[src/rtl/rv64g_l1_mem_arbiter.sv]
`default_nettype none
// ============================================================================
// Module : rv64g_l1_mem_arbiter
// Two-port round-robin arbiter onto one L1 backing-memory port, with burst
// lock and in-order read-response routing.  Rev 1.0
// ============================================================================
module rv64g_l1_mem_arbiter #(
    parameter int ADDR_W          = 64,
    parameter int DATA_W          = 64,
    parameter int MAX_OUTSTANDING = 4
) (
    input  logic                  clk_i,
    input  logic                  rst_ni,

    input  logic                  m0_req_i,
    input  logic                  m0_we_i,
    input  logic [DATA_W/8-1:0]   m0_be_i,
    input  logic [ADDR_W-1:0]     m0_addr_i,
    input  logic [DATA_W-1:0]     m0_wdata_i,
    input  logic                  m0_lock_i,
    output logic                  m0_gnt_o,
    output logic                  m0_rvalid_o,
    output logic [DATA_W-1:0]     m0_rdata_o,

    input  logic                  m1_req_i,
    input  logic                  m1_we_i,
    input  logic [DATA_W/8-1:0]   m1_be_i,
    input  logic [ADDR_W-1:0]     m1_addr_i,
    input  logic [DATA_W-1:0]     m1_wdata_i,
    input  logic                  m1_lock_i,
    output logic                  m1_gnt_o,
    output logic                  m1_rvalid_o,
    output logic [DATA_W-1:0]     m1_rdata_o,

    output logic                  mem_req_o,
    output logic                  mem_we_o,
    output logic [DATA_W/8-1:0]   mem_be_o,
    output logic [ADDR_W-1:0]     mem_addr_o,
    output logic [DATA_W-1:0]     mem_wdata_o,
    input  logic                  mem_gnt_i,
    input  logic                  mem_rvalid_i,
    input  logic [DATA_W-1:0]     mem_rdata_i,

    output logic                  busy_o,
    output logic                  err_o
);

    localparam int PTR_W = (MAX_OUTSTANDING > 1) ? $clog2(MAX_OUTSTANDING) : 1;
    localparam int CNT_W = PTR_W + 1;
    localparam logic [CNT_W-1:0] FULL_CNT = CNT_W'(MAX_OUTSTANDING);

    logic                       rr_q;
    logic                       lock_q;
    logic                       lock_owner_q;
    logic                       err_q;
    logic [PTR_W-1:0]           wr_ptr_q;
    logic [PTR_W-1:0]           rd_ptr_q;
    logic [CNT_W-1:0]           count_q;
    logic [MAX_OUTSTANDING-1:0] id_fifo_q;

    logic fifo_full;
    logic fifo_empty;
    logic elig0;
    logic elig1;
    logic owner;
    logic owner_elig;
    logic owner_lock;
    logic handshake;
    logic push;
    logic pop;

    assign fifo_full  = (count_q == FULL_CNT);
    assign fifo_empty = (count_q == '0);

    // A full ID FIFO blocks reads only; there is no same-cycle pop bypass.
    assign elig0 = m0_req_i && (m0_we_i || !fifo_full);
    assign elig1 = m1_req_i && (m1_we_i || !fifo_full);

    always_comb begin
        owner = 1'b0;
        if (lock_q) begin
            owner = lock_owner_q;
        end else if (elig0 && elig1) begin
            owner = rr_q;
        end else begin
            owner = elig1;
        end
    end

    assign owner_elig = owner ? elig1 : elig0;
    assign owner_lock = owner ? m1_lock_i : m0_lock_i;

    assign mem_req_o   = owner_elig;
    assign mem_we_o    = owner ? m1_we_i    : m0_we_i;
    assign mem_be_o    = owner ? m1_be_i    : m0_be_i;
    assign mem_addr_o  = owner ? m1_addr_i  : m0_addr_i;
    assign mem_wdata_o = owner ? m1_wdata_i : m0_wdata_i;

    assign handshake = owner_elig && mem_gnt_i;
    assign m0_gnt_o  = handshake && !owner;
    assign m1_gnt_o  = handshake && owner;

    assign push = handshake && !mem_we_o;
    assign pop  = mem_rvalid_i && !fifo_empty;

    assign m0_rvalid_o = pop && !id_fifo_q[rd_ptr_q];
    assign m1_rvalid_o = pop && id_fifo_q[rd_ptr_q];
    assign m0_rdata_o  = mem_rdata_i;
    assign m1_rdata_o  = mem_rdata_i;

    assign busy_o = !fifo_empty || lock_q;
    assign err_o  = err_q;

    always_ff @(posedge clk_i or negedge rst_ni) begin
        if (!rst_ni) begin
            rr_q         <= 1'b0;
            lock_q       <= 1'b0;
            lock_owner_q <= 1'b0;
            err_q        <= 1'b0;
            wr_ptr_q     <= '0;
            rd_ptr_q     <= '0;
            count_q      <= '0;
            id_fifo_q    <= '0;
        end else begin
            // Lock is only ever sampled on an accepted beat.
            if (handshake) begin
                rr_q         <= ~owner;
                lock_q       <= owner_lock;
                lock_owner_q <= owner;
            end
            if (push) begin
                id_fifo_q[wr_ptr_q] <= owner;
                wr_ptr_q            <= wr_ptr_q + PTR_W'(1);
            end
            if (pop) begin
                rd_ptr_q <= rd_ptr_q + PTR_W'(1);
            end
            if (push && !pop) begin
                count_q <= count_q + CNT_W'(1);
            end else if (pop && !push) begin
                count_q <= count_q - CNT_W'(1);
            end
            if (mem_rvalid_i && fifo_empty) begin
                err_q <= 1'b1;
            end
        end
    end

endmodule
`default_nettype wire

[config.mk]
export PLATFORM = asap7
export DESIGN_NAME = rv64g_l1_mem_arbiter
export DESIGN_NICKNAME = d
export VERILOG_FILES = /design/src/rtl/rv64g_l1_mem_arbiter.sv
export SDC_FILE = /design/constraint.sdc
export NUM_CORES = 1
export LEC_CHECK = 0
export BUFFER_PORTS_ARGS = -buffer_cell BUFx2_ASAP7_75t_R
export CORE_AREA = 1 1 20 20.2
export CORNER = WC
export DETAILED_ROUTE_END_ITERATION = 7
export DIE_AREA = 0 0 21 21.2
export GPL_TIMING_DRIVEN = 0
export HOLD_SLACK_MARGIN = 8.0
export PLACE_DENSITY = 0.47
export REMOVE_ABC_BUFFERS = 1
export SETUP_SLACK_MARGIN = 10.0
export SYNTH_ARGS = -nofsm -noshare
export SYNTH_HDL_FRONTEND = slang
export SYNTH_SLANG_ARGS = --single-unit
[constraint.sdc]
# times in ps, capacitances in fF
create_clock -name clk_i -period 620 [get_ports clk_i]
set_input_delay 62 -clock clk_i [delete_from_list [all_inputs] [get_ports clk_i]]
set_output_delay 62 -clock clk_i [all_outputs]
set_load 2 [all_outputs]
Yosys cells after proc, flatten, opt, wreduce, memory -nomap -nowiden --
Index checks and enable logic that the tools add are counted.
Cells by class: add/sub/neg operators 4, magnitude comparators 3, eq/ne operators 1, muxes and demuxes 15, bitwise gates (word level) 1, reduce and logical (&&, ||, !) cells 26
Operator list (number):
- 64-bit 2-to-1 mux | 2
- 1-bit logical AND | 14
- 8-bit 2-to-1 mux | 1
- 1-bit zero test | 7
- 1-bit 2-to-1 mux | 7
- 2-bit by 3-bit less-than comparator with 1-bit output, second input constant | 2
- 3-bit 2-to-1 mux | 2
- 2-bit by 1-bit adder with 2-bit output, second input constant | 2
- 4-bit bitwise mux | 1
- 3-bit by 1-bit adder with 3-bit output, second input constant | 1
- 3-bit equality test, second input constant | 1
- 3-bit zero test | 1
- 1-bit logical OR | 3
- 3-bit by 1-bit subtractor with 3-bit output, second input constant | 1
- 1-bit binary-select mux with 2-bit select | 1
- 1-bit demux with 2-bit select | 1
- 2-bit by 1-bit >= comparator with 1-bit output, second input constant | 1
- 2-bit nonzero test | 1
- 1-bit inverter | 1
Storage, ports and cells: flip-flop bits (word level) 15, bits of input ports 346, output and inout port bits 272, logic and storage cells 58

Depth between registers and ports, before layout --
Gate-level depths: netlist of run 1.
depth in word-level cells 14, gate-level depth with buffers 9, mapped depth without buffers 6

Least setup slack after synthesis of run 1 --
No wires, ideal clock.
kind reg2out, start point register count_q[1], end point output port mem_addr_o[13], arrival time 430.7 ps, data required time 558.0 ps, slack 127.3 ps, stages on the path, launching flop included 9, buffers on the path 3, cells stage by stage DFFASRHQNx1 > AND2x4 > AO21x1 > AO22x1 > BUFx3 > BUFx3 > BUFx2 > AND2x2 > AO21x1
On the way: longest elaborated chain between the ends 8, elaborated cells on any way between the ends 10, classes of those cells eq/ne: 1; mux: 3; reduce/logical: 6
Ends and longest elaborated chain:
- from (decl) | RTL line 58 | logic [CNT_W-1:0] count_q;
- from (signal assigned) | RTL line 139 | count_q <= count_q + CNT_W'(1);
- from (signal assigned) | RTL line 141 | count_q <= count_q - CNT_W'(1);
- 3-bit equality test * | RTL line 72 | assign fifo_full = (count_q == FULL_CNT);
- 1-bit zero test * | RTL line 76, 77
- 1-bit logical OR, on equally long branches | RTL line 76, 77
- 1-bit logical AND, on equally long branches | RTL line 76, 77
- 1-bit logical AND | RTL line 83 | end else if (elig0 && elig1) begin
- 1-bit 2-to-1 mux * | RTL line 83
- 1-bit 2-to-1 mux * | RTL line 81 | if (lock_q) begin
- 64-bit 2-to-1 mux * | RTL line 96 | assign mem_addr_o = owner ? m1_addr_i : m0_addr_i;
- to (decl) | RTL line 38 | output logic [ADDR_W-1:0] mem_addr_o,
Mark *: on every way between the ends. The rest lies on a longest branch, timed or not.

Final worst setup path of run 1 --
start point register count_q[2], end point output port mem_wdata_o[54]
On the way: longest elaborated chain between the ends 8, elaborated cells on any way between the ends 10, classes of those cells eq/ne: 1; mux: 3; reduce/logical: 6
Ends and longest elaborated chain:
- 3-bit equality test * | RTL line 72
- 1-bit zero test * | RTL line 76, 77
- 1-bit logical OR, on equally long branches | RTL line 76, 77
- 1-bit logical AND, on equally long branches | RTL line 76, 77
- 1-bit logical AND | RTL line 83
- 1-bit 2-to-1 mux * | RTL line 83
- 1-bit 2-to-1 mux * | RTL line 81
- 64-bit 2-to-1 mux * | RTL line 97 | assign mem_wdata_o = owner ? m1_wdata_i : m0_wdata_i;
- to (decl) | RTL line 39 | output logic [DATA_W-1:0] mem_wdata_o,
Marks and branches as above.

==> metrics.md, run 1 <==
| Metric | Value |
|---|---|
| Clock Tree Root | BUFx4 |
| Hold Fails Final Rpt | 0 |
| Relative slew margins | 49.6% |
| Vias after detailed routing | 6,298 |
| CTS tree | done |
| Setup WS pre-CTS | -62.5 ps |
| Critical path type | flip-flop to output pin |
| Maximum vdd ir drop | 4350 uV |
| Max Cap Viol | 0 |
| Skew-Pair Late Insertion Delay | 71 ps |
| Final wirelength | 4040 um |
| Clock skew | about 3 ps |
| Number of cell rows | 70 |
| Ant. Diodes | 0 |
| Largest area contributor in the netlist | AO21x1 |
| Dpl cells | 960 |
| Total power | ~0.70 mW |
| H-tree levels | 1 |
| Hold WC Path Type | input port to asynchronous set/reset pin |
| Syn_area_per_cell | a little over 0.09 um2 |
| Unique masters post-synth | 27 |
| CP max FO | 73 |
| CTS Buffer Depth | 2 |
| Worst slew pin tran | 161 ps |
| Part of the cycle the worst path needs | 99.0% |
| Post-synth top flop | DFFASRHQNx1 |
| Tmin final | 614 ps |
| Pwr Density | 9070 nW/um2 |
| Num CTS Buffers | 3 |
| Crit path capture | mem_wdata_o[54] |
| RD Place Congestion | 0.596 |
| Worst Reg-to-Reg Cells | 8 |
| CTS clock-pin slew for the worst setup and hold paths | between 20 and 30 ps |
| Util after Layout | 21.7% |
| Status | finished clean |
| Critical Path RT | 558 ps |
| Port bufs | 425 |
| Pre-antenna DRT Iters | 3 |
| Share of cells above drive strength 1 | around 72% |
| Die Y-Extent | 21.2 um |
| Gr usage total | 10.3% |
| Vias per cell | 6.46 |
| Wire per inst | 4.14 um |
| Pin count of the biggest net entering global routing | 48 |
| Post-DP HPWL | 3690 um |
| Vias in the first global route | 5,914 |
| Final setup violation count | 0 |
| Cell with the most instances after synthesis | BUFx2 |
| Core Area | 358 um2 |
| Mapped Area | 49.6 um2 |
| Finished Layout Cells | 975 |
| CP Launch Point | count_q[2]$_DFFE_PN0P_ |
| Yosys Warn Count | 1 |
| DRT iter0 DRCs | between 100 and 150 |
| Post-synth top area share | 25.2% |
| Worst EP arrival | 552 ps |
| Final slew viol count | 0 |
| First-pass GRT wire length | 5020 um |
| I/O pin cnt | between 600 and 700 |
| DRC | 0 |
| Die W | 21 um |
| Initial Utilization | 13.8% |
| RR Endpoint | id_fifo_q[3]$_DFFE_PN0P_ |
| Nets | 1,182 |
| Fin area | 77.6 um2 |
| Max Fclk | 1630 MHz |
| Leak | 942 nW |
| Sequential area share after synthesis | 11.5% |
| Mapped Cells | 532 |
| Post-synth ARST share | 100% |
| Post-synthesis register bit count | 15 |
| Reg-to-Reg Start | count_q[2]$_DFFE_PN0P_ |
| Most frequent cells after synthesis | 157 x BUFx2, 143 x AO21x1, 139 x AND2x2 |
| Filler Cell Count | about 1,700 |
| CP endpoint kind | output pin |
| Full die area | 445 um2 |
| Clock Sinks | 15 |
| Area grow syn2layout | 56.4% |
| Dpl cell area | 76.0 um2 |
| Startpoint types | flip-flop |
| Post-route ant nets | 0 |
| Main area contributors after synthesis | AO21x1 25%, AND2x2 25%, BUFx2 23%, DFFASRHQNx1 11%, XNOR2x2 1.6% |
| Setup slack, reg-to-reg | 92 ps |
| Grt total ovfl | 0 |
| RSZ-0062 raised after global routing | yes |
| Worst Slack Setup Final | a little under 6 ps |
-- flip-flops by register name (all words and copies together), names as in the netlist --
signal / flops
id_fifo_q: 4
err_o: 1
count_q: 3
wr_ptr_q: 2
rd_ptr_q: 2
rr_q: 1
lock_q: 1
lock_owner_q: 1
-- critical path, cell delays in order, from the launching register on --
cell and delay [ps]:
DFFASRHQNx1 111, NOR2x1 31, AOI211x1 36, AO22x2 56, BUFx16f 39, BUFx12f 56, AND2x2 31, AO21x1 40
BUFx3 34
-- layout by cell type, fill, tap and decap left out, drive strengths merged, types with 6 or more instances in the layout --
cell type / n
INV: 13
DFFASRHQN: 15
AOI21: 6
NAND2: 7
TIEHI: 15
AO21: 143
AND3: 6
NOR2: 7
BUF: 452
AND2: 140
-- worst min-delay path by stage --
stage	end	start	cells past startpoint
floorplan	count_q[0]$_DFFE_PN0P_	rst_ni	0
global placement	rd_ptr_q[1]$_DFFE_PN0P_	rst_ni	1
detailed placement	rd_ptr_q[1]$_DFFE_PN0P_	rst_ni	1
CTS	rd_ptr_q[1]$_DFFE_PN0P_	rst_ni	2
global route	rd_ptr_q[1]$_DFFE_PN0P_	rst_ni	2
finish	rd_ptr_q[0]$_DFFE_PN0P_	rst_ni	2
-- through the flow --
step,setup TNS [ps],hold slack (ps)
after floorplan,-50210,33.8
after global routing,-18.8,24.9
after detailed placement,-1164,83.9
after global placement,-90154,82.8
final,0,22.0
after CTS,0,23.0
-- repair_timing --
action                                 4_1_cts  5_1_grt
pin swaps                                    4        1
setup buffers                                8        2
hold buffers                                 1        0
resized for setup                            6       13
endpoints found under the hold margin       15        0
setup endpoints to repair                  125       46
gates cloned                                 0        3
-- cell families (layout without fill, tap and decap cells) --
kind of cell,after synthesis,in the layout,share of synthesized area [%]
and+or+nand+nor,170,170,30.3
other,1,15,0.0882
DFF,15,15,11.5
xor gates and xnor gates,5,5,1.62
AOI/OAI and AO/OA,165,165,30.9
buffers and inverters,176,465,25.6
-- report_power, final --
part | leakage [nW] | switching, mW | internal [mW]
registers | 38.6 | 0.0102 | 0.0380
clock network | 5.89 | 0.00713 | 0.00803
logic | 898 | 0.305 | 0.334
-- per-layer routing --
metal / vias to the layer above / track usage (%) / wire length [um]
M4: 503 / 13.2 / 1050
M3: 734 / 11.9 / 1050
M2: 2752 / 12.4 / 832
M6: 8 / 5.17 / 195
M5: 92 / 13.4 / 908
M1: 2209 / - / -
M7: - / 0 / 0
-- area by class of cell --
type	count	area, um2	area share (%)
inverter	13	0.569	0.733
timing repair buffer	448	34.7	44.7
sequential	15	5.69	7.33
tie	15	0.656	0.846
clock buffer	4	0.379	0.489
tap	140	4.08	5.26
multi-input combinational	340	31.5	40.6
Power figures use the tool's default switching activity.
==> run 2, diff against run 1 <==
- ABC_AREA: not set -> 1
- PLACE_DENSITY: 0.47 -> 0.48
==> run 2 against run 1 <==
Against the previous run:
- non-clock buffer count increased by 36
- combinational power increased by 16%
- design area increased by 11%
- register-to-register slack got worse by 57 ps
- die area unchanged
- clock power increased by 32%
- sequential power increased by 2%
- wire length decreased by 6.2%
- critical path type unchanged
- global-route usage decreased by 0.62 points
==> metrics.md, run 2 <==
| Metric | Value |
|---|---|
| Status | finished clean |
| CTS clock-pin slew for the worst setup and hold paths | 30 ps (+2 ps) |
| Largest register FFs | 4 (unchanged) |
| Leading cell type in the layout, fill and taps excluded | BUFx2 |
| Critical Path RT | 558 ps (about the same) |
| CP max FO | 7 (-90%) |
| Ant. Diodes | 0 (unchanged) |
| Relative slew margins | 66.8% (+17 points) |
| Setup slack, reg-to-reg | 35 ps (-57 ps) |
| Tmin final | 610 ps (-4.37 ps) |
| Pre-antenna DRT Iters | 4 (+1) |
| Syn_area_per_cell | 0.0925 um2 (-0.78%) |
| Worst slew pin tran | 106 ps (-54.8 ps) |
| RD Place Congestion | 0.655 (+9.9%) |
| Vias per cell | 6.14 (-4.9%) |
| H-tree levels | 1 (unchanged) |
| Core Area | 358 um2 (unchanged) |
| Post-DP HPWL | 3470 um (-5.9%) |
| Port bufs | 425 (unchanged) |
| Filler Cell Count | 1,680 (-0.24%) |
| Top Registers | id_fifo_q x4, count_q x3 |
| Clock Sinks | 15 (unchanged) |
| Clock skew | 3.48 ps (+0.460 ps) |
| Worst EP arrival | 548 ps (-4 ps) |
| Final slew viol count | 0 (unchanged) |
| First-pass GRT wire length | 4810 um (-4.2%) |
| Final wirelength | 3790 um (-6.2%) |
| Leak | 1090 nW (+16%) |
| Reg-to-Reg Start | count_q[1]$_DFFE_PN0P_ |
| Critical path type | flip-flop to output pin |
| Main area contributors after synthesis | AO21x1 25%, AND2x2 24%, BUFx2 23%, DFFASRHQNx1 11%, NAND2x1 2.6% |
| Vias after detailed routing | 6,284 (-0.22%) |
| Post-synth top flop | DFFASRHQNx1 |
| Maximum vdd ir drop | 1550 uV (-64%) |
| Setup_tns | 0 ps (unchanged) |
| Most frequent cells in the layout | 364 x BUFx2, 143 x AO21x1, 104 x AND2x2 |
| CTS tree | done |
| Skew-Pair Late Insertion Delay | 73 ps (+2 ps) |
| Cell with the most instances after synthesis | BUFx2 |
| Part of the cycle the worst path needs | 98.3% (-0.70 points) |
| Crit path capture | mem_wdata_o[41] |
| Full die area | 445 um2 (unchanged) |
| Number of cell rows | 70 (unchanged) |
| Unique masters post-synth | 21 (-22%) |
| Initial Utilization | 13.9% (+0.073 points) |
| Final setup violation count | 0 (unchanged) |
| Wire per inst | 3.70 um (-11%) |
| Pin count of the biggest net entering global routing | 25 (-48%) |
| Worst Reg-to-Reg Cells | 13 (+5) |
| Mapped Cells | 539 (+1.3%) |
| Grt total ovfl | 0 (unchanged) |
| Post-synth top area share | 25.1% (-0.13 points) |
| Area grow syn2layout | 73.1% |
| CP Launch Point | count_q[1]$_DFFE_PN0P_ |
| Max Fclk | 1640 MHz (+0.72%) |
| Gr usage total | 9.65% (-0.62 points) |
| Nets | 1,230 (+4.1%) |
| I/O pin cnt | 618 (unchanged) |
| Max Cap Viol | 0 (unchanged) |
| RR Endpoint | count_q[0]$_DFFE_PN0P_ |
| CTS Buffer Depth | 2 (unchanged) |
| Pwr Density | 9380 nW/um2 (+3.5%) |
| Most frequent cells after synthesis | 158 x BUFx2, 143 x AO21x1, 136 x AND2x2 |
| Largest area contributor in the netlist | AO21x1 |
| Hold WC Path Type | input port to asynchronous set/reset pin |
| DRT iter0 DRCs | 97 (-13%) |
| CP endpoint kind | output pin |
| Hold Fails Final Rpt | 0 (unchanged) |
| RSZ-0062 raised after global routing | yes |
| Total power | 0.810 mW (+15%) |
| Post-synth ARST share | 100% (unchanged) |
| Post-route ant nets | 0 (unchanged) |
| Die W | 21 um (unchanged) |
| DRC | 0 (unchanged) |
| Startpoint types | flip-flop |
| Die Y-Extent | 21.2 um (unchanged) |
| Vias in the first global route | 6,340 (+7.2%) |
| Yosys Warn Count | 1 (unchanged) |
| Biggest register | id_fifo_q |
| Share of cells above drive strength 1 | 72.3% (-0.20 points) |
| Worst Slack Setup Final | 10.3 ps (+4.37 ps) |
| Clock Tree Root | BUFx4 |
| Num CTS Buffers | 3 (unchanged) |
| Mapped Area | 49.9 um2 (+0.53%) |
| Sequential area share after synthesis | 11.4% (-0.060 points) |
| Setup WS pre-CTS | -16.1 ps (+46.4 ps) |
| Post-synthesis register bit count | 15 (unchanged) |
run 2: cell types whose count changed after synthesis, moves of 4 or more:
cell     change
INVx1        +6
XNOR2x2      -4
NAND3x1      +4
NAND2x1      +8
NOR2x1       +7
XOR2x2       +4
OAI21x1      +8
OR3x1        -4
run 2: through the flow:
step	instance area, um2	hold slack [ps]	utilization [%]	std cells
after floorplan	39.0	33.8	-	395
after global placement	74.0	81.5	20.7	960
after detailed placement	77.7	82.0	21.7	985
after CTS	81.2	20.4	22.7	1013
after global routing	86.3	20.8	24.1	1023
final	86.3	17.8	24.1	1023
run 2: worst min path at each step:
stage                                     to  slack, ps  cells past startpoint                startpoint
floorplan             count_q[0]$_DFFE_PN0P_         34                      0                    rst_ni
global placement    id_fifo_q[0]$_DFFE_PN0P_         81                      1  id_fifo_q[0]$_DFFE_PN0P_
detailed placement  id_fifo_q[0]$_DFFE_PN0P_         82                      1  id_fifo_q[0]$_DFFE_PN0P_
CTS                        err_o$_DFFE_PN0P_         20                      2              mem_rvalid_i
global route              lock_q$_DFFE_PN0P_         21                      2                    rst_ni
finish                    lock_q$_DFFE_PN0P_         18                      2                    rst_ni
run 2: repair_timing:
action,in CTS,in global routing
setup endpoints to repair,130,120
setup buffers,23,7
pin swaps,7,19
gates resized for setup,30,115
hold buffers,1,0
gates cloned,1,5
endpoints found under the hold margin,15,0
run 2: cell families (layout without fill, tap and decap cells):
kind of cell	count (synthesis)	in the layout	share of synthesized area, %
buf+inv	178	508	24.9
compound gates	162	162	29.6
other cells	1	15	0.0877
simple gates	177	177	32.1
flops	15	15	11.4
xor+xnor	6	6	1.96
run 2: layer usage:
layer  GRT usage, %  vias to the layer above  routed length (um)
M6             2.59                        2                 100
M5             9.83                       45                 673
M1                -                     2279                   -
M3             10.7                      700                 942
M4             14.2                      421                1080
M2             14.2                     2837                 986
M7                0                        -                   0
run 2: power by group:
group / leakage, nW / switching, mW / internal, mW
clock: 9.19 / 0.00792 / 0.0121
sequential: 37.0 / 0.0101 / 0.0392
combinational: 1040 / 0.329 / 0.410
run 2: worst max-delay path: stages, from the launching register on:
cell,delay [ps]
DFFASRHQNx1,109
BUFx3,45
NAND3x2,28
OAI21x1,19
NOR2x1,18
AOI21x1,36
BUFx6f,44
BUFx12f,31
BUFx12f,31
AND2x4,27
AO21x1,41
BUFx3,36
run 2: area by class of cell:
cell class              instances  area, um2  area share, %
clock buffers                   4      0.510          0.591
inverters                      20      0.889           1.03
multi-input cells             345       33.8           39.2
flip-flops and latches         15       5.69           6.59
well taps                     140       4.08           4.73
tie cells                      15      0.656          0.760
repair buffers                484       40.6           47.1
==> run 3, diff against run 2 <==
- CTS_CLUSTER_SIZE: not set -> 14
- PLACE_DENSITY: 0.48 -> 0.44
- clock period: 620 -> 637 ps (I/O delays scaled with it)
==> run 3 against run 2 <==
Against the previous run:
- via count down 1.3%
- sequential share of layout area rose by 0.055 points
- register-to-register slack worse by 2 ps
- sequential cell count is the same
- sequential power shrank 2%
- power fell by 3.6%
- global-route usage is 1.0 points higher
- combinational power shrank 3.0%
- hold slack better by 3.7 ps
- utilization decreased by 0.20 points
- first-iteration DRC count fell by 56%
- wire length rose by 10%
==> metrics.md, run 3 (synthesis results as in run 2) <==
| Metric | Value |
|---|---|
| Initial Utilization | 13.9% (unchanged) |
| Hold WC Path Type | input port to flip-flop |
| Setup WS pre-CTS | -41.2 ps (-25.0 ps) |
| Core Area | 358 um2 (unchanged) |
| Part of the cycle the worst path needs | slightly below 100% |
| Vias in the first global route | 6,232 (-1.7%) |
| Maximum vdd ir drop | 1470 uV (-5.4%) |
| Switching power share of the total | 42.9% (about the same) |
| Full die area | 445 um2 (unchanged) |
| CP endpoint kind | output pin |
| RSZ-0062 raised after global routing | yes |
| Biggest register | id_fifo_q |
| Vias after detailed routing | 6,205 (-1.3%) |
| Slowest-stage cell, CP | DFFASRHQNx1 |
| Clock Tree Root | BUFx4 |
| Post-DP HPWL | 3830 um (+10%) |
| Tmin final | ~630 ps |
| Max Cap Viol | 0 (unchanged) |
| Clock skew | 3.20 ps (-0.273 ps) |
| Grt total ovfl | 0 (unchanged) |
| CP max stage delay | 115 ps (+5 ps) |
| Nets | 1,235 (+0.41%) |
| Critical Path RT | 573 ps (+15 ps) |
| Final slew viol count | 0 (unchanged) |
| Leak | 1070 nW (-1.8%) |
| DRT iter0 DRCs | 43 (-56%) |
| Worst hold slack | 21.4 ps (+3.65 ps) |
| Hold Fails Final Rpt | 0 (unchanged) |
| Pre-antenna DRT Iters | 4 (unchanged) |
| CTS clock-pin slew for the worst setup and hold paths | 28 ps (-2 ps) |
| Skew-Pair Late Insertion Delay | 71 ps (-2 ps) |
| Flop pwr share | 6.2% (about the same) |
| Finished Layout Cells | 1,028 (+0.49%) |
| Final wirelength | 4180 um (+10%) |
| DRC | 0 (unchanged) |
| Ant. Diodes | 0 (unchanged) |
| H-tree levels | 1 (unchanged) |
| Clock Sinks | 15 (unchanged) |
| Setup_tns | 0 ps (unchanged) |
| Dpl cells | 985 (unchanged) |
| Max Fclk | 1580 MHz |
| Gr usage total | 10.7% (+1.0 points) |
| Relative slew margins | 67.2% (+0.44 points) |
| Largest register FFs | 4 (unchanged) |
| Worst EP arrival | 570 ps (+22 ps) |
| Leading cell type in the layout, fill and taps excluded | BUFx2 |
| Die Y-Extent | 21.2 um (unchanged) |
| Clock share of power | 1.9% (-0.6 points) |
| Status | finished clean |
| Area grow syn2layout | 71.7% |
| CP max FO | 8 (+1) |
| Num CTS Buffers | 3 (unchanged) |
| Most frequent cells in the layout | 398 x BUFx2, 141 x AO21x1, 125 x AND2x2 |
| Critical path type | flip-flop to output pin |
| Number of cell rows | 70 (unchanged) |
| Buf/Inv on CP | 7 (+2) |
| Die W | 21 um (unchanged) |
| CTS Buffer Depth | 2 (unchanged) |
| Share of cells above drive strength 1 | 72.6% (+0.38 points) |
| Top Registers | id_fifo_q x4, count_q x3 |
| Critical path's top delay family | buffers and inverters |
| Wire per inst | 4.06 um (+9.8%) |
| RD Place Congestion | 0.649 (-0.99%) |
| CP most frequent cell | BUFx12f |
| Startpoint types | flip-flop |
| Worst Slack Setup Final | 3.72 ps (-6.58 ps) |
| Post-route ant nets | 0 (unchanged) |
| Port bufs | 425 (unchanged) |
| Pin count of the biggest net entering global routing | 23 (-8.0%) |
| Vias per cell | 6.04 (-1.7%) |
| Internal power | 0.445 mW (-3.6%) |
| Pwr Density | 9120 nW/um2 (-2.8%) |
| CTS tree | done |
| Comb power frac | 91.9% (+0.5 points) |
| I/O pin cnt | 618 (unchanged) |
| Final setup violation count | 0 (unchanged) |
| Worst slew pin tran | 105 ps (-1.42 ps) |
| Util after Layout | 23.9% (-0.20 points) |
| CP Cell Sequence | BUFx3 -> NAND3x2 -> OAI21x1 -> NOR2x1 -> AOI21x1 -> BUFx6f -> BUFx12f -> BUFx12f -> BUFx12f -> BUFx12f -> AND2x4 -> AO21x1 -> BUFx3 |
| First-pass GRT wire length | 5240 um (+9.0%) |
| Sw power | 0.335 mW (-3.7%) |
[run 3: cell types whose count changed in the layout (fill, tap and decap cells not counted), sizes merged]
cell,previous run,this run
BUF,488,493
[run 3: routing by layer]
layer  track usage (%)  routed length [um]
M7                   0                   1
M6                4.56                 178
M5                12.5                 827
M4                17.1                1280
M3                11.1                 972
M2                13.1                 916
[run 3: timing repair]
action	4_1_cts	5_1_grt
gates resized for setup	63	46
endpoints found under the setup margin	126	105
pin swaps	10	12
endpoints found under the hold margin	15	0
hold buffers	1	0
setup buffers	24	11
cloned	3	5
[run 3: worst paths after layout]
path | cells after the start | to | slack, ps | startpoint
max | 13 | mem_wdata_o[58] | 4 | count_q[1]$_DFFE_PN0P_
min | 2 | err_o$_DFFE_PN0P_ | 21 | mem_rvalid_i
max reg2reg | 13 | count_q[0]$_DFFE_PN0P_ | 33 | count_q[1]$_DFFE_PN0P_
min reg2reg | 1 | id_fifo_q[3]$_DFFE_PN0P_ | 81 | id_fifo_q[3]$_DFFE_PN0P_
max in group asynchronous | 2 | lock_owner_q$_DFFE_PN0P_ | 586 | rst_ni
min in group asynchronous | 2 | err_o$_DFFE_PN0P_ | 21 | rst_ni
[run 3: area by class of cell]
cell class,instances,area (um2)
flip-flops and latches,15,5.69
multi-input cells,345,32.6
clock buffers,4,0.379
repair buffers,489,41.2
inverters,20,0.904
well taps,140,4.08
tie cells,15,0.656
fillers,1698,273
[run 3: stage by stage]
stage | cell area [um2] | power (mW)
after global routing | 85.6 | 0.819
after detailed placement | 77.7 | 0.651
after floorplan | 39.0 | 0.441
final | 85.6 | 0.781
after CTS | 82.6 | 0.739
after global placement | 74.0 | 0.598
[run 3: power groups by stage]
stage	clock network (mW)	registers [mW]	logic, mW
2_1_floorplan	0	0.0492	0.391
3_3_place_gp	0	0.0512	0.547
3_5_place_dp	0	0.0510	0.600
4_1_cts	0.0150	0.0488	0.675
5_1_grt	0.0156	0.0493	0.754
6_report	0.0147	0.0483	0.718
